### src/rtl/load_store_unit.sv
// RV32I memory-access stage: req/gnt/rvalid handshake with data memory, store lane
// steering, load extraction/extension, pipeline stall and bus-error timeout.
module load_store_unit #(
    parameter int unsigned TIMEOUT_CYC = 255
) (
    input  logic        i_clk,
    input  logic        i_rst_n,
    input  logic        i_valid,
    input  logic        i_mem_read,
    input  logic        i_mem_write,
    input  logic [2:0]  i_funct3,
    input  logic [31:0] i_addr,
    input  logic [31:0] i_store_data,
    output logic        o_stall,
    output logic [31:0] o_load_data,
    output logic        o_load_valid,
    output logic        o_misaligned,
    output logic        o_bus_err,
    output logic        o_dmem_req,
    input  logic        i_dmem_gnt,
    output logic [31:0] o_dmem_addr,
    output logic        o_dmem_we,
    output logic [3:0]  o_dmem_be,
    output logic [31:0] o_dmem_wdata,
    input  logic        i_dmem_rvalid,
    input  logic [31:0] i_dmem_rdata
);
    localparam int unsigned CntW = $clog2(TIMEOUT_CYC + 1);
    localparam logic [CntW-1:0] CntLast = CntW'(TIMEOUT_CYC - 1);

    typedef enum logic [1:0] {StIdle, StReq, StWait, StDone} state_e;

    state_e          state_q, state_d;
    logic [CntW-1:0] cnt_q, cnt_d;
    logic [31:0]     addr_q, wdata_q, load_data_q;
    logic [1:0]      off_q;
    logic [2:0]      funct3_q;
    logic [3:0]      be_q;
    logic            we_q, err_q;

    logic            op, is_write, misaligned, accept, timeout, abort, load_upd, sext;
    logic [3:0]      be_new;
    logic [31:0]     wdata_new, load_ext;
    logic [7:0]      byte_sel;
    logic [15:0]     half_sel;

    // Read wins when both read and write are requested.
    assign op         = i_valid & (i_mem_read | i_mem_write);
    assign is_write   = i_mem_write & ~i_mem_read;
    assign misaligned = ((i_funct3[1:0] == 2'b01) & i_addr[0]) |
                        (i_funct3[1] & (i_addr[1:0] != 2'b00));
    assign accept     = (state_q == StIdle) & op & ~misaligned;
    assign timeout    = (cnt_q == CntLast);

    always_comb begin
        be_new    = 4'b1111;
        wdata_new = i_store_data;
        if (is_write) begin
            case (i_funct3[1:0])
                2'b00: begin
                    be_new    = 4'b0001 << i_addr[1:0];
                    wdata_new = {4{i_store_data[7:0]}};
                end
                2'b01: begin
                    be_new    = 4'b0011 << {i_addr[1], 1'b0};
                    wdata_new = {2{i_store_data[15:0]}};
                end
                default: ;
            endcase
        end
    end

    always_comb begin
        byte_sel = i_dmem_rdata[{off_q, 3'b000} +: 8];
        half_sel = i_dmem_rdata[{off_q[1], 4'b0000} +: 16];
        sext     = ~funct3_q[2];
        load_ext = i_dmem_rdata;
        case (funct3_q[1:0])
            2'b00:   load_ext = {{24{sext & byte_sel[7]}}, byte_sel};
            2'b01:   load_ext = {{16{sext & half_sel[15]}}, half_sel};
            default: ;
        endcase
    end

    always_comb begin
        state_d  = state_q;
        cnt_d    = cnt_q;
        abort    = 1'b0;
        load_upd = 1'b0;
        unique case (state_q)
            StIdle: begin
                if (accept) begin
                    state_d = StReq;
                    cnt_d   = '0;
                end
            end
            StReq: begin
                cnt_d = cnt_q + CntW'(1);
                if (i_dmem_gnt) begin
                    state_d = we_q ? StDone : StWait;
                end else if (timeout) begin
                    abort = 1'b1;
                end
            end
            StWait: begin
                cnt_d = cnt_q + CntW'(1);
                if (i_dmem_rvalid) begin
                    load_upd = 1'b1;
                    state_d  = StDone;
                end else if (timeout) begin
                    abort = 1'b1;
                end
            end
            StDone: state_d = StIdle;
        endcase
        if (abort) begin
            state_d = StDone;
        end
    end

    always_ff @(posedge i_clk or negedge i_rst_n) begin
        if (!i_rst_n) begin
            state_q     <= StIdle;
            cnt_q       <= '0;
            addr_q      <= '0;
            off_q       <= '0;
            funct3_q    <= '0;
            we_q        <= 1'b0;
            be_q        <= '0;
            wdata_q     <= '0;
            load_data_q <= '0;
            err_q       <= 1'b0;
        end else begin
            state_q <= state_d;
            cnt_q   <= cnt_d;
            // Only set on the abort transition, so it is high exactly in DONE.
            err_q   <= abort;
            if (accept) begin
                addr_q   <= {i_addr[31:2], 2'b00};
                off_q    <= i_addr[1:0];
                funct3_q <= i_funct3;
                we_q     <= is_write;
                be_q     <= be_new;
                wdata_q  <= wdata_new;
            end
            if (load_upd) begin
                load_data_q <= load_ext;
            end
        end
    end

    // Combinational handshake flags are masked while reset is asserted.
    assign o_stall      = i_rst_n & (accept | (state_q == StReq) | (state_q == StWait));
    assign o_misaligned = i_rst_n & (state_q == StIdle) & op & misaligned;
    assign o_load_valid = (state_q == StDone) & ~we_q & ~err_q;
    assign o_bus_err    = err_q;
    assign o_load_data  = load_data_q;
    assign o_dmem_req   = (state_q == StReq);
    assign o_dmem_addr  = addr_q;
    assign o_dmem_we    = we_q;
    assign o_dmem_be    = be_q;
    assign o_dmem_wdata = wdata_q;

endmodule

### config.mk
export PLATFORM = asap7
export DESIGN_NAME = load_store_unit
export DESIGN_NICKNAME = d
export VERILOG_FILES = /design/src/rtl/load_store_unit.sv
export SDC_FILE = /design/constraint.sdc
export NUM_CORES = 1
export LEC_CHECK = 0
export BUFFER_PORTS_ARGS = -buffer_cell BUFx3_ASAP7_75t_R
export CAP_MARGIN = 10
export CORE_MARGIN = 1
export CORE_UTILIZATION = 40
export CORNER = WC
export DETAILED_ROUTE_END_ITERATION = 10
export PLACE_DENSITY = 0.66
export SYNTH_ARGS = -nofsm -noshare
export SYNTH_HDL_FRONTEND = slang
export SYNTH_SLANG_ARGS = --single-unit
### constraint.sdc
# times in ps, capacitances in fF
create_clock -name i_clk -period 920 [get_ports i_clk]
set_input_delay 138 -clock i_clk [delete_from_list [all_inputs] [get_ports i_clk]]
set_output_delay 138 -clock i_clk [all_outputs]
set_load 1 [all_outputs]
### asap7_excerpts/config.mk
# Excerpt of asap7/config.mk
# A value set with ?= is a default, which the design's own settings replace.
export DONT_USE_CELLS          = *x1p*_ASAP7* *xp*_ASAP7*
export DONT_USE_CELLS          += SDF* ICG*
export MIN_ROUTING_LAYER       ?= M2
export MIN_CLK_ROUTING_LAYER   ?= M4
export MAX_ROUTING_LAYER       ?= M7
### asap7_excerpts/tech.lef
# Excerpt of asap7/lef/asap7_tech_1x_201209.lef
LAYER M2
  TYPE ROUTING ;
  DIRECTION HORIZONTAL ;
  WIDTH 0.018 ;
  PITCH 0.045 0.036 ;
END M2
LAYER M3
  TYPE ROUTING ;
  DIRECTION VERTICAL ;
  PITCH 0.036 ;
  WIDTH 0.018 ;
END M3
LAYER M4
  TYPE ROUTING ;
  DIRECTION HORIZONTAL ;
  PITCH 0.048 ;
  WIDTH 0.024 ;
END M4
LAYER M5
  TYPE ROUTING ;
  DIRECTION VERTICAL ;
  PITCH 0.048 ;
  WIDTH 0.024 ;
END M5
LAYER M6
  TYPE ROUTING ;
  DIRECTION HORIZONTAL ;
  PITCH 0.064 ;
  WIDTH 0.032 ;
END M6
LAYER M7
  TYPE ROUTING ;
  DIRECTION VERTICAL ;
  PITCH 0.064 ;
  WIDTH 0.032 ;
  TYPE ROUTING ;
  DIRECTION VERTICAL ;
END M7
# Excerpt of asap7/lef/asap7sc7p5t_28_R_1x_220121a.lef
SITE asap7sc7p5t
  CLASS CORE ;
  SIZE 0.054 BY 0.270 ;
END asap7sc7p5t
### asap7_excerpts/setRC.tcl
# Excerpt of asap7/setRC.tcl
# Resistance in kohm and capacitance in fF, per um of wire. Final timing uses extracted values instead.
set_layer_rc -layer M2 -resistance 4.62311E-02 -capacitance 1.84542E-01
set_layer_rc -layer M3 -resistance 3.63251E-02 -capacitance 1.53955E-01
set_layer_rc -layer M4 -resistance 2.03083E-02 -capacitance 1.89434E-01
set_layer_rc -layer M5 -resistance 1.93005E-02 -capacitance 1.71593E-01
set_layer_rc -layer M6 -resistance 1.18619E-02 -capacitance 1.76146E-01
set_layer_rc -layer M7 -resistance 1.25311E-02 -capacitance 1.47030E-01
set_wire_rc -signal -resistance 3.23151E-02 -capacitance 1.73323E-01
set_wire_rc -clock -resistance 5.13971E-02 -capacitance 1.44549E-01
### asap7_excerpts/cells.lib
/* Excerpt of the cell library that the flow read, with its values unchanged. It holds, for a
   selection of cell families, the type with the most instances after synthesis of the first run. It
   also covers part of the worst setup path after synthesis of the first run. Delay tables are given
   for some arcs of that path. The other tables are samples, cut to their first index points. Units
   and nominal conditions, the same in each file, are given once. Other cells, attributes and tables
   are omitted. */
/* asap7/lib/NLDM/asap7sc7p5t_AO_RVT_SS_nldm_211120.lib.gz */
library (asap7sc7p5t_AO_RVT_SS_nldm_211120) {
  delay_model : table_lookup;
  capacitive_load_unit (1,ff);
  leakage_power_unit : "1pW";
  time_unit : "1ps";
  voltage_unit : "1V";
  input_threshold_pct_fall : 50;
  input_threshold_pct_rise : 50;
  nom_temperature : 100;
  nom_voltage : 0.63;
  output_threshold_pct_fall : 50;
  output_threshold_pct_rise : 50;
  slew_lower_threshold_pct_fall : 10;
  slew_lower_threshold_pct_rise : 10;
  slew_upper_threshold_pct_fall : 90;
  slew_upper_threshold_pct_rise : 90;
  operating_conditions (PVT_0P63V_100C) {
    process : 1;
    temperature : 100;
    voltage : 0.63;
  }
  cell (AO21x1_ASAP7_75t_R) {
    area : 0.08748;
    leakage_power () {
      value : 1595.57;
    }
    pin (Y) {
      direction : output;
      function : "(A1 * A2) + (B)";
    }
    pin (A1) {
      direction : input;
      capacitance : 0.514506;
    }
    pin (A2) {
      direction : input;
      capacitance : 0.528252;
    }
    pin (B) {
      direction : input;
      capacitance : 0.529141;
    }
  }
}
/* asap7/lib/NLDM/asap7sc7p5t_INVBUF_RVT_SS_nldm_220122.lib.gz */
library (asap7sc7p5t_INVBUF_RVT_SS_nldm_211120) {
  lu_table_template (delay_template_7x7_x1) {
    variable_1 : input_net_transition;
    variable_2 : total_output_net_capacitance;
  }
  cell (BUFx3_ASAP7_75t_R) {
    area : 0.08748;
    pin (Y) {
      direction : output;
      function : "A";
      timing () {
        related_pin : "A";
        timing_sense : positive_unate;
        timing_type : combinational;
        cell_fall (delay_template_7x7_x1) {
          index_1 ("5, 10, 20, 40, 80, 160, 320");
          index_2 ("1.44, 2.88, 5.76, 11.52, 23.04, 46.08, 92.16");
          values ( \
            "24.8193, 28.1881, 33.8516, 43.8214, 62.7618, 100.097, 174.548", \
            "26.432, 29.8185, 35.4588, 45.4512, 64.3912, 101.754, 176.216", \
            "30.0864, 33.4763, 39.1304, 49.1311, 68.0859, 105.434, 179.877", \
            "37.0392, 40.4033, 46.0787, 56.0753, 74.8951, 112.239, 186.67", \
            "47.6339, 51.3206, 57.2445, 67.4644, 86.3942, 123.388, 197.774", \
            "61.529, 65.5229, 72.0153, 82.5057, 101.724, 138.992, 212.794", \
            "79.2514, 83.8899, 91.0093, 102.165, 121.673, 158.937, 233.361" \
          );
        }
      }
    }
    pin (A) {
      direction : input;
      capacitance : 0.587707;
    }
  }
  cell (INVx1_ASAP7_75t_R) {
    area : 0.04374;
    leakage_power () {
      value : 707.158;
    }
    pin (Y) {
      direction : output;
      function : "!A";
    }
    pin (A) {
      direction : input;
      capacitance : 0.578766;
    }
  }
}
/* asap7/lib/NLDM/asap7sc7p5t_SEQ_RVT_SS_nldm_220123.lib */
library (asap7sc7p5t_SEQ_RVT_SS_nldm_220123) {
  power_lut_template (passive_power_template_7x1) {
    variable_1 : input_transition_time;
  }
  cell (DFFASRHQNx1_ASAP7_75t_R) {
    area : 0.37908;
    leakage_power () {
      value : 4004.39;
    }
    pin (QN) {
      direction : output;
      function : "IQN";
    }
    pin (CLK) {
      direction : input;
      capacitance : 0.433982;
      internal_power () {
        when : "(!D * !RESETN * !SETN * !QN)";
        rise_power (passive_power_template_7x1) {
          index_1 ("5, 10, 20");
          values ( \
            "0.212268, 0.210696, 0.208206" \
          );
        }
      }
    }
    pin (D) {
      direction : input;
      capacitance : 0.527811;
    }
    pin (RESETN) {
      direction : input;
      capacitance : 0.704025;
    }
    pin (SETN) {
      direction : input;
      capacitance : 1.02641;
    }
    ff (IQN,IQNN) {
      clear : "!SETN";
      clocked_on : "CLK";
      next_state : "!D";
      preset : "!RESETN";
    }
  }
}
/* asap7/lib/NLDM/asap7sc7p5t_SIMPLE_RVT_SS_nldm_211120.lib.gz */
library (asap7sc7p5t_SIMPLE_RVT_SS_nldm_211120) {
  lu_table_template (delay_template_7x7_x1) {
    variable_1 : input_net_transition;
    variable_2 : total_output_net_capacitance;
  }
  cell (NOR2x1_ASAP7_75t_R) {
    area : 0.08748;
    pin (Y) {
      direction : output;
      function : "(!A * !B)";
      timing () {
        related_pin : "B";
        timing_sense : negative_unate;
        timing_type : combinational;
        cell_fall (delay_template_7x7_x1) {
          index_1 ("5, 10, 20, 40, 80, 160, 320");
          index_2 ("0.72, 1.44, 2.88, 5.76, 11.52, 23.04, 46.08");
          values ( \
            "10.1934, 13.9223, 20.9734, 34.9962, 62.8774, 118.555, 229.875", \
            "11.8605, 15.5936, 22.746, 36.7519, 64.6009, 120.45, 231.687", \
            "15.4593, 19.281, 26.4083, 40.5106, 68.3756, 124.102, 235.211", \
            "20.5977, 25.8017, 33.9297, 48.0459, 75.9674, 131.651, 242.712", \
            "27.8939, 35.2207, 46.3748, 63.4005, 91.3216, 146.939, 257.706", \
            "38.4387, 48.4326, 64.1508, 87.6635, 122.453, 178.686, 287.481", \
            "53.7454, 67.3051, 89.0294, 120.683, 169.392, 239.551, 352.34" \
          );
        }
      }
    }
    pin (A) {
      direction : input;
      capacitance : 0.940205;
    }
    pin (B) {
      direction : input;
      capacitance : 0.955654;
    }
  }
}
======== Word level (Yosys, flattened, before mapping) ========
Index checks and enable logic that the tools add are counted.
storage, ports and cells
  logic and storage cells ................. 75
  register bits ........................... 115
operators by class
  bitwise gates (word level) .............. 23
  equal/unequal tests ..................... 10
  shift operators ......................... 4
  $add $sub $neg .......................... 1
  reduce and logical (&&, ||, !) cells .... 8
  mux-type cells .......................... 19
operators with widths
  kind                                                  number
  one-hot mux 32 bit (2 select lines)                   2
  2-to-1 mux 32 bit                                     1
  variable part select 32 x 6 -> 16 bit                 1
  variable part select 32 x 6 -> 8 bit                  1
  one-hot mux 8 bit (2 select lines)                    1
  AND 1 bit                                             14
  adder 8 x 1 -> 8 bit (second input constant)          1
  equality test 8 bit (second input constant)           1
  2-to-1 mux 2 bit                                      4
  2-to-1 mux 8 bit                                      1
  one-hot mux 2 bit (4 select lines)                    1
  one-hot mux 4 bit (2 select lines)                    1
  equality test 2 x 1 -> 1 bit (second input constant)  3
  logical NOT 2 bit                                     3
  2-to-1 mux 1 bit                                      6
  != test 3 bit (second input constant)                 2
  NOT 1 bit                                             5
  equality test 2 bit (second input constant)           2
  2-to-1 mux 4 bit                                      1
  OR 1 bit                                              4
  nonzero test 2 bit                                    2
  << shifter 1 x 2 -> 4 bit (first input constant)      1
  << shifter 2 x 2 -> 4 bit (first input constant)      1
  != test 3 x 1 -> 1 bit (second input constant)        1
  5 further kinds                                       5

======== Longest topological paths before layout ========
Gate-level depths: netlist of the first run.
  depth after elaboration ................. 8
  depth in mapped cells ................... 8

======== Worst setup path before layout of the first run ========
No wires, ideal clock.
  path kind ............................... in2out
  start point ............................. in i_mem_write
  end point ............................... out o_stall
  data arrival time ....................... 339.8 ps
  data required time ...................... 782.0 ps
  stages .................................. 6
  path slack .............................. 442.2 ps
  cells stage by stage .................... OAI21x1 NOR2x1 BUFx3 AND2x4 BUFx3 OA21x2
between the ends
  cells in the longest elaborated chain, start to end .. 7
RTL lines
  item                    RTL line  text
  start: declaration      10        input logic i_mem_write,
  OR 1 bit                48        assign op = i_valid & (i_mem_read | i_mem_write);
  AND 1 bit               48
  AND 1 bit (2 in a row)  52        assign accept = (state_q == StIdle) & op & ~misaligned;
  OR 1 bit (2 in a row)   153       assign o_stall = i_rst_n & (accept | (state_q == StReq) | (state_q == StWait));
  AND 1 bit               153
  end: declaration        14        output logic o_stall,
No other way between the ends.

======== Worst setup path in the final report of the first run ========
  start point ............................. in i_funct3[0]
  end point ............................... out o_stall
between the ends
  cells in the longest elaborated chain, start to end .. 8
RTL lines
  item                          RTL line  text
  start: declaration            11        input logic [2:0] i_funct3,
  equality test 2 x 1 -> 1 bit  50        assign misaligned = ((i_funct3[1:0] == 2'b01) & i_addr[0]) |
  AND 1 bit                     50
  OR 1 bit                      50
  NOT 1 bit                     52
  AND 1 bit                     52
  OR 1 bit (2 in a row)         153
  AND 1 bit                     153
No other way between the ends.

======== Use of the excerpt's cells after synthesis of the first run ========
instances and area
  cell type         number  total area (µm²)
  INVx1             125     5.468
  DFFASRHQNx1       115     43.594
  AO21x1            91      7.961
  BUFx3             5       0.437
  NOR2x1            5       0.437
  other types (23)  300     29.379
  total             641     87.276

======== Worst setup path after synthesis of the first run, arc by arc ========
No wires, ideal clock.
start of the path
  path kind ............................... in2out
  arrival at the input port ............... 138.0 ps
arcs
  cell type  timing arc  transitions   input transition (ps)  load (fF)  arc delay (ps)  arrival at the output (ps)
  OAI21x1    A1 -> Y     fall -> rise  0.0                    1.45       18.5            156.5
  NOR2x1     B -> Y      rise -> fall  32.3                   2.03       26.5            183.0
  BUFx3      A -> Y      fall -> fall  31.3                   5.34       42.2            225.2
  AND2x4     A -> Y      fall -> fall  25.3                   3.17       36.2            261.4
  BUFx3      A -> Y      fall -> fall  17.0                   5.67       37.9            299.3
  OA21x2     A2 -> Y     fall -> fall  26.2                   1.00       40.5            339.8
at the end point
  data arrival time ....................... 339.8 ps
  data required time ...................... 782.0 ps
  path slack .............................. 442.2 ps

==> run metrics, run 1 <==
Synth cell types=28; VDD IR-drop max=roughly 1600 uV; Final Skew=7.060 ps; Pwr Density=about 5500 nW/um^2; WL final=2.194 mm; RSZ-0062 raised after global routing=no; DRT iter0 DRCs=187; sequential area share after synthesis=49.95%; # diodes=0; die height=16.77 microns; fraction of layout cells with a size suffix above 1=35.91%; startpoint types=input pin; GRT Resource Usage Total=9.439%; Initial Utilization=40.61%; Max clock buf depth=2; status=finished, final reports clean; crit path DAT=536 ps; XOR/XNOR share of the synthesized area=less than 1%; WL M2=822 microns; ys async rst share=100.0%; die width=16.77 microns; area leader, netlist=DFFASRHQNx1; CTS Buf Count=17; dominant synthesized flop cell=DFFASRHQNx1; detailed placement HPWL=1.658 mm; CTS sink count=115; clock latency on the worst-skew pair=122 ps; setup violators final=0; clock transition at the registers of the reported paths=~20 ps; total iterations of the first detailed-routing run=4; DR WL M4=between 200 and 300 microns; dominant cell by count in the synthesized netlist=INVx1; complex-gate fraction of the synthesized area=22.15%; io pins=about 210; largest net degree at the start of global routing=70; WL per Instance=2.058 microns; via count=between 7000 and 8000; area of the mapped netlist=~87 sq um; Slew HR=33.03%; CP max FO=30; Die ar.=roughly 280 sq um; gr ovfl total=0; number of global-route vias before repair=6459; period utilization=73.25%; CTS tree=built; CTS resizes=0; flops & latches, synth=about 120; Synth area leaders=DFFASRHQNx1 50%, AO21x1 9.1%, AND3x1 6.8%; GPL Wtd Cong=~0.57; H-tree levels=4; LEAKAGE=1203 nW; number of fill cells in the layout=1223; Hold Crit Class=input pin to register; Worst EP required=about 800 ps; Final Hold Fails=0; global-route wire length before repair=3.380 mm; Site Rows=54; maxcap violations=0; Slew @ Worst Pin=roughly 210 ps; vias per inst=between 6 and 7; WS Path Type=input pin to output port; endpoint class of the critical path=output port; clock root buffer=BUFx4; port bufs=209; Layout Area Growth over Synthesis=32.71%; Setup Fix Bufs, Post-CTS=0; Layout Nets=1051; FMAX=1484 MHz; DR DRC count=0; Synth warnings=1; Hold Buf Count CTS=0; syn_area_per_cell=0.1362 sq um; Simple-Gate Fraction of Synth Area=17.02%; Max Slew Vio Count=0; routed wl M3=998 microns; remaining antenna violation count=0; largest family of logic cells by synthesized area=compound AO/OA/AOI/OAI gates; commonest cells in the netlist=125 x INVx1, 115 x DFFASRHQNx1, 91 x AO21x1, 68 x AND3x1, 44 x AND2x2; Synth top area share=49.95%; WHS=47.39 ps; area of the core=about 210 sq um; Final Critical Period=673.9 ps; cells after synthesis=641; setup_tns=0 ps; fraction of the mapped netlist area in adder cells=0%
stage by stage:
stage	instances	area, sq um	worst slack (ps)	total power [mW]	utilization, %
6_report	1066	115.8	246.1	0.6360	53.89
2_1_floorplan	756	92.31	442.2	0.4075	-
5_1_grt	1066	115.8	229.3	0.6606	53.89
3_5_place_dp	1034	110.7	246.8	0.5110	51.51
4_1_cts	1066	115.8	246.7	0.6400	53.89
3_3_place_gp	1034	110.7	254.4	0.5093	51.51
metal layers:
metal	global-route usage [%]	up-vias	part of all wire [%]
M7	0	-	0
M6	0	0	0
M5	3.328	0	5.1
M4	4.589	136	12
M3	17.32	479	45
M2	21.56	3816	37
M1	-	2623	-
cell usage in the layout, fill, tap and decap left out, types with 2 or more instances in the layout:
master,netlist,layout
BUFx3,5,208
INVx1,125,125
DFFASRHQNx1,115,115
TIEHIx1,1,115
AO21x1,91,91
AND3x1,68,68
AND2x2,44,44
AO221x1,31,31
OR3x1,23,23
OA21x2,23,23
BUFx10,0,18
OA211x2,17,17
NAND2x1,12,12
AOI21x1,11,11
BUFx2,39,10
OAI21x1,7,7
OR4x1,5,5
NOR2x1,5,5
OR2x2,5,5
BUFx8,0,3
INVx4,0,3
BUFx5,0,3
AND2x4,2,2
AND4x1,2,2
TIELOx1,1,2
INVx3,0,2
kinds of logic after synthesis:
logic type             after synthesis
other                                2
AND/OR/NAND/NOR                    167
AO/OA/AOI/OAI                      183
flip-flops                         115
buffers and inverters              173
XOR/XNOR                             1
state kept, by name (all words and copies together) (netlist names):
register / count
o_dmem_wdata: 32
o_load_data: 32
o_dmem_addr: 30
cnt_q: 8
o_dmem_be: 4
funct3_q: 3
off_q: 2
state_q: 2
o_bus_err: 1
o_dmem_we: 1
final cells by class:
class / count / area [sq um] / area share [%]
clock buffer: 26 / 4.593 / 3.965
clock inverter: 6 / 0.5103 / 0.4406
inverter: 126 / 5.526 / 4.771
multi-input combinational: 351 / 34.35 / 29.66
sequential: 115 / 43.59 / 37.64
tap: 108 / 3.149 / 2.719
tie: 117 / 5.118 / 4.418
timing repair buffer: 217 / 18.98 / 16.39
report_power, final:
part | switching [mW] | internal [mW]
Sequential | 0.0260 | 0.195
Combinational | 0.129 | 0.156
Clock | 0.0481 | 0.0812
worst max-delay path, stage by stage:
cell	delay, ps
BUFx3	36
AO21x1	46
OAI21x1	49
BUFx2	122
AND2x4	74
OA21x2	41
BUFx3	26
path summary, 6_finish.rpt:
check	start	endpoint	slack, ps	depth (start not counted)
max reg2reg	state_q[1]$_DFFE_PN0P_	o_dmem_wdata[30]$_DFFE_PN0P_	297	5
min	i_funct3[2]	funct3_q[2]$_DFFE_PN0P_	47	2
min in group asynchronous	i_rst_n	o_load_data[21]$_DFFE_PN0P_	50	1
max in group asynchronous	i_rst_n	o_dmem_wdata[4]$_DFFE_PN0P_	677	2
min reg2reg	o_dmem_wdata[18]$_DFFE_PN0P_	o_dmem_wdata[18]$_DFFE_PN0P_	84	1
max	i_funct3[0]	o_stall	246	7
Note: power is estimated with default switching activity, not from simulation.
==> run 2: changes to the inputs <==
- PLACE_DENSITY: 0.66 -> 0.68
- clock period: 920 -> 560 ps (I/O delays scaled with it)
==> run 2 against run 1 <==
Compared with the run above: utilization rose by 1.8 points; combinational power rose by 70%; critical path depth fell by 2; cell area rose by 3.4%; final cell count rose by 4.6%; register-to-register slack got worse by 200 ps; largest cell class unchanged.
==> run metrics, run 2 (synthesis results as in run 1) <==
Post-Place Worst Slack=86.20 ps; global-route wire length before repair=3.467 mm; total power=1.057 mW; VDD IR-drop max=2650 uV; placed insts=1040; start point of the critical path=state_q[1]$_DFFE_PN0P_; die width=16.77 microns; Slew HR=31.64%; Worst Hold Path EP=o_dmem_addr[27]$_DFFE_PN0P_; maxcap violations=0; period utilization=95.13%; R2R cell count=6; Worst EP required=about 480 ps; DRT iter0 DRCs=approximately 240; post-route cell area=119.7 sq um; Crit Reg-Reg Startpoint=state_q[0]$_DFFE_PN0P_; port bufs=209; LEAKAGE=1255 nW; CTS sink count=115; commonest cells after routing, fill and taps aside=210 x BUFx3, 125 x INVx1, 115 x DFFASRHQNx1, 115 x TIEHIx1, 91 x AO21x1; WL final=2.279 mm; most common cell after layout, fill and taps aside=BUFx3; routed wl M3=~1.1 mm; remaining antenna violation count=0; hold wc startpoint=i_addr[27]; CP max FO=17; die height=16.77 microns; crit path DAT=approximately 450 ps; Pwr Density=8831 nW/um^2; Initial Utilization=40.61%; area taken by flip-flops and latches=43.59 sq um; io pins=212; CTS tree=built; Final Hold Fails=0; multi-input logic area=approximately 34 sq um; Site Rows=54; Slew @ Worst Pin=between 200 and 250 ps; number of global-route vias before repair=~6700; Hold Crit Class=input pin to register; endpoint class of the critical path=output port; Max Slew Vio Count=0; FMAX=around 1900 MHz; clock latency on the worst-skew pair=122 ps; clock root buffer=BUFx4; Layout Nets=between 1000 and 1500; vias per inst=6.651; number of fill cells in the layout=1184; CTS Buf Count=17; worst setup margin=around 27 ps; fraction of layout cells with a size suffix above 1=39.13%; GRT Resource Usage Total=9.711%; Die ar.=281.3 sq um; DR WL M4=just over 300 microns; largest net degree at the start of global routing=56; via count=7416; non-filler instance count after layout=1115; area of the core=214.9 sq um; total iterations of the first detailed-routing run=4; status=finished, final reports clean; WL M2=a little over 800 microns; RSZ-0062 raised after global routing=no; startpoint types=register; Final Critical Period=around 530 ps; R2R Path End=o_load_data[25]$_DFFE_PN0P_; DP Area=111.2 sq um; # diodes=0; Max clock buf depth=2; DR DRC count=0; Layout Area Growth over Synthesis=37.17%; WL per Instance=2.044 microns; WHS Path Cells=3; gr ovfl total=0; setup_tns=0 ps; Worst R2R Setup Slack=approximately 90 ps; WS Path Type=register to output port; Final Skew=7.929 ps; clock transition at the registers of the reported paths=22 ps; GPL Wtd Cong=slightly below 0.6; setup violators final=0; H-tree levels=4; detailed placement HPWL=between 1.5 and 2 mm
[run 2: cell types whose count changed in the layout (fill, tap and decap cells not counted), moves of 2 or more]
| cell | delta |
|---|---|
| BUFx2 | +43 |
| INVx6 | +3 |
| BUFx3 | +2 |
| INVx5 | +2 |
[run 2: how the worst max path moves through the flow]
stage,end,cells after the start
after floorplan,o_stall,7
final,o_stall,5
after CTS,o_stall,5
after detailed placement,cnt_q[6]$_DFFE_PN0P_,6
after global routing,o_stall,5
after global placement,cnt_q[6]$_DFFE_PN0P_,6
[run 2: repair_timing]
item / 4_1_cts / 5_1_grt
setup buffers: 4 / 0
gates resized for setup: 0 / 1
endpoints found under the setup margin: 1 / 1
hold buffers: 20 / 19
pin swaps: 0 / 0
endpoints found under the hold margin: 58 / 19
[run 2: routing by layer]
layer | track usage (%) | vias to the layer above | share of wire [%]
M7 | 0 | - | 0
M6 | 0 | 0 | 0
M5 | 3.630 | 0 | 4.6
M4 | 5.243 | 135 | 13
M3 | 18.02 | 553 | 46
M2 | 21.25 | 4007 | 36
M1 | - | 2721 | -
[run 2: worst max-delay path: stages (launching register included)]
cell and delay [ps]:
DFFASRHQNx1 111, NAND2x1 47, NOR2x2 40, AND2x4 53, OA21x2 45, BUFx3 28
[run 2: layout make-up]
type | count | share of cell area, %
sequential | 115 | 36.41
multi-input combinational | 351 | 28.74
timing repair buffer | 266 | 18.89
inverter | 126 | 4.616
tie | 117 | 4.275
clock buffer | 20 | 3.276
tap | 108 | 2.631
clock inverter | 12 | 1.157
[run 2: through the flow]
| step | hold WS [ps] | util (%) |
|---|---|---|
| final | 6.625 | 55.70 |
| after global routing | -0.08671 | 55.70 |
| after CTS | 2.306 | 55.03 |
| after detailed placement | 83.93 | 51.74 |
| after global placement | 84.99 | 51.74 |
| after floorplan | 55.75 | - |
[run 2: power breakdown]
group	internal [mW]	switching (mW)
Clock	0.124	0.0892
Sequential	0.320	0.0392
Combinational	0.263	0.221
Total	0.707	0.349
==> run 3: changes to the inputs <==
- PLACE_DENSITY: 0.68 -> 0.66
- clock period: 560 -> 500 ps (I/O delays scaled with it)
==> run 3 against run 2 <==
Compared with the run above: sequential cell count stayed put; combinational power is 14% higher; first-iteration DRC count is 3.8% lower; final cell count is 3.3% higher; critical path type unchanged; non-clock buffer count is 37 higher; sequential power is 12% higher; clock power is 16% higher; global-route usage is 0.13 points higher; power is 14% higher; clock skew is 0.65 ps lower; sequential share of layout area is 0.84 points lower; routed wire length is 0.61% higher.
==> run metrics, run 3 (synthesis results as in run 1) <==
Worst EP required=around 430 ps; detailed placement HPWL=1.704 mm; CTS sink count=115; Final Skew=7.283 ps; placed insts=about 1000; H-tree levels=4; WS Path Type=register to output port; sw frac=32.22%; via count=7367; number of global-route vias before repair=6945; DR DRC count=0; Pwr Density=roughly 9800 nW/um^2; setup_tns=0 ps; global routing usage on M3=19.45%; M2 Track Usage GR=21.33%; Die ar.=281.3 sq um; R2R Path End=o_dmem_wdata[13]$_DFFE_PN0P_; fraction of layout cells with a size suffix above 1=41.38%; endpoint class of the critical path=output port; port bufs=209; area of the core=214.9 sq um; setup violators final=0; RSZ-0062 raised after global routing=no; Max Slew Vio Count=0; combinational power share=about 46%; io pins=212; Slowest-stage cell, CP=DFFASRHQNx1; WHS=5.484 ps; WHS Path Cells=3; clock latency on the worst-skew pair=122 ps; clock transition at the registers of the reported paths=21 ps; GPL Wtd Cong=~0.57; Max clock buf depth=2; gr ovfl total=0; Worst Hold Path EP=o_dmem_wdata[0]$_DFFE_PN0P_; clock root buffer=BUFx4; die width=16.77 microns; Final Hold Fails=0; Clock Power Share=20.6%; startpoint types=register; vias per inst=6.395; total iterations of the first detailed-routing run=4; VDD IR-drop max=between 2000 and 3000 uV; DRT iter0 DRCs=227; GRT Resource Usage Total=9.836%; Layout Area Growth over Synthesis=40.39%; global routing's busiest layer=M2; worst path bufs/invs=2; Initial Utilization=about two fifths; CTS tree=built; largest net degree at the start of global routing=56; FMAX=2089 MHz; Net Sw Power=around 0.39 mW; Crit Reg-Reg Startpoint=state_q[0]$_DFFE_PN0P_; CP max FO=10; worst path cell trace=NAND2x1 -> NOR2x2 -> BUFx2 -> AND3x1 -> BUFx3; LEAKAGE=around 1300 nW; die height=16.77 microns; commonest cells after routing, fill and taps aside=211 x BUFx3, 124 x INVx1, 115 x DFFASRHQNx1, 115 x TIEHIx1, 91 x AO21x1; Slew HR=21.26%; CTS Buf Count=17; WL per Instance=between 1.5 and 2 microns; Worst R2R Setup Slack=50 ps; global-route wire length before repair=~3.5 mm; period utilization=95.75%; hold wc startpoint=i_store_data[0]; Pint=0.8140 mW; most common cell after layout, fill and taps aside=BUFx3; Slew @ Worst Pin=approximately 250 ps; # diodes=0; R2R cell count=6; Hold Crit Class=input pin to register; start point of the critical path=state_q[0]$_DFFE_PN0P_; Crit path max-delay family=simple AND/OR/NAND/NOR gates; GR Util M4=between 4 and 5%; Final Critical Period=478.8 ps; Site Rows=between 50 and 60; CP peak stage delay=97 ps; maxcap violations=0; Layout Nets=1137; WL final=roughly 2.3 mm; remaining antenna violation count=0; status=finished, final reports clean; non-filler instance count after layout=1152; crit path DAT=404 ps; sequential share of power=33.5%
-- run 3: cell count changes in the layout (fill, tap and decap cells not counted), moves of 2 or more --
cell and change:
BUFx10 +4, BUFx2 +37, BUFx8 -2, INVx3 -2, INVx6 -3
-- run 3: tightest hold or removal path: stages --
cell    delay (ps)
BUFx3           25
AND3x1          23
AO21x1          27
-- run 3: final cells by class --
cell class                 count  area (sq um)
tap                          108         3.149
tie                          117         5.118
inverter                     126         5.540
clock buffer                  24         4.534
timing repair buffer         303         25.40
fill                        1220         92.41
clock inverter                 8        0.7582
sequential                   115         43.59
multi-input combinational    351         34.44
-- run 3: how the worst max path moves through the flow --
stage	endpoint	slack [ps]	depth (start not counted)
4_1_cts	o_stall	3	5
3_5_place_dp	o_dmem_wdata[13]$_DFFE_PN0P_	55	6
3_3_place_gp	o_dmem_wdata[13]$_DFFE_PN0P_	59	6
5_1_grt	o_misaligned	2	5
2_1_floorplan	o_dmem_wdata[23]$_DFFE_PN0P_	90	8
6_report	o_misaligned	21	5
-- run 3: stage by stage --
stage,cell area (sq um),utilization (%),total power [mW],setup slack [ps]
4_1_cts,121.2,56.37,1.203,3.454
6_report,122.5,57.01,1.203,21.23
3_3_place_gp,111.8,52.01,0.9436,58.60
3_5_place_dp,111.8,52.01,0.9475,55.45
2_1_floorplan,92.31,-,0.7490,90.35
5_1_grt,122.5,57.01,1.248,1.896
-- run 3: per-layer routing --
layer  vias to the layer above  wire length [microns]
M4                         115                    272
M3                         492                   1119
M1                        2795                      -
M6                           0                      0
M7                           -                      0
M2                        3963                    812
M5                           2                     88
-- run 3: power groups by stage --
stage	sequential (mW)	combinational [mW]	clock [mW]
floorplan	0.396	0.353	0
global placement	0.406	0.538	0
detailed placement	0.407	0.540	0
CTS	0.403	0.549	0.250
global route	0.409	0.581	0.258
finish	0.403	0.553	0.247
-- run 3: repair_timing --
action / in CTS / in global routing
gates resized for setup: 2 / 3
gates cloned: 0 / 0
hold endpoints to repair: 77 / 11
setup buffers: 1 / 7
hold buffers: 54 / 11
endpoints found under the setup margin: 1 / 2
pin swaps: 1 / 1
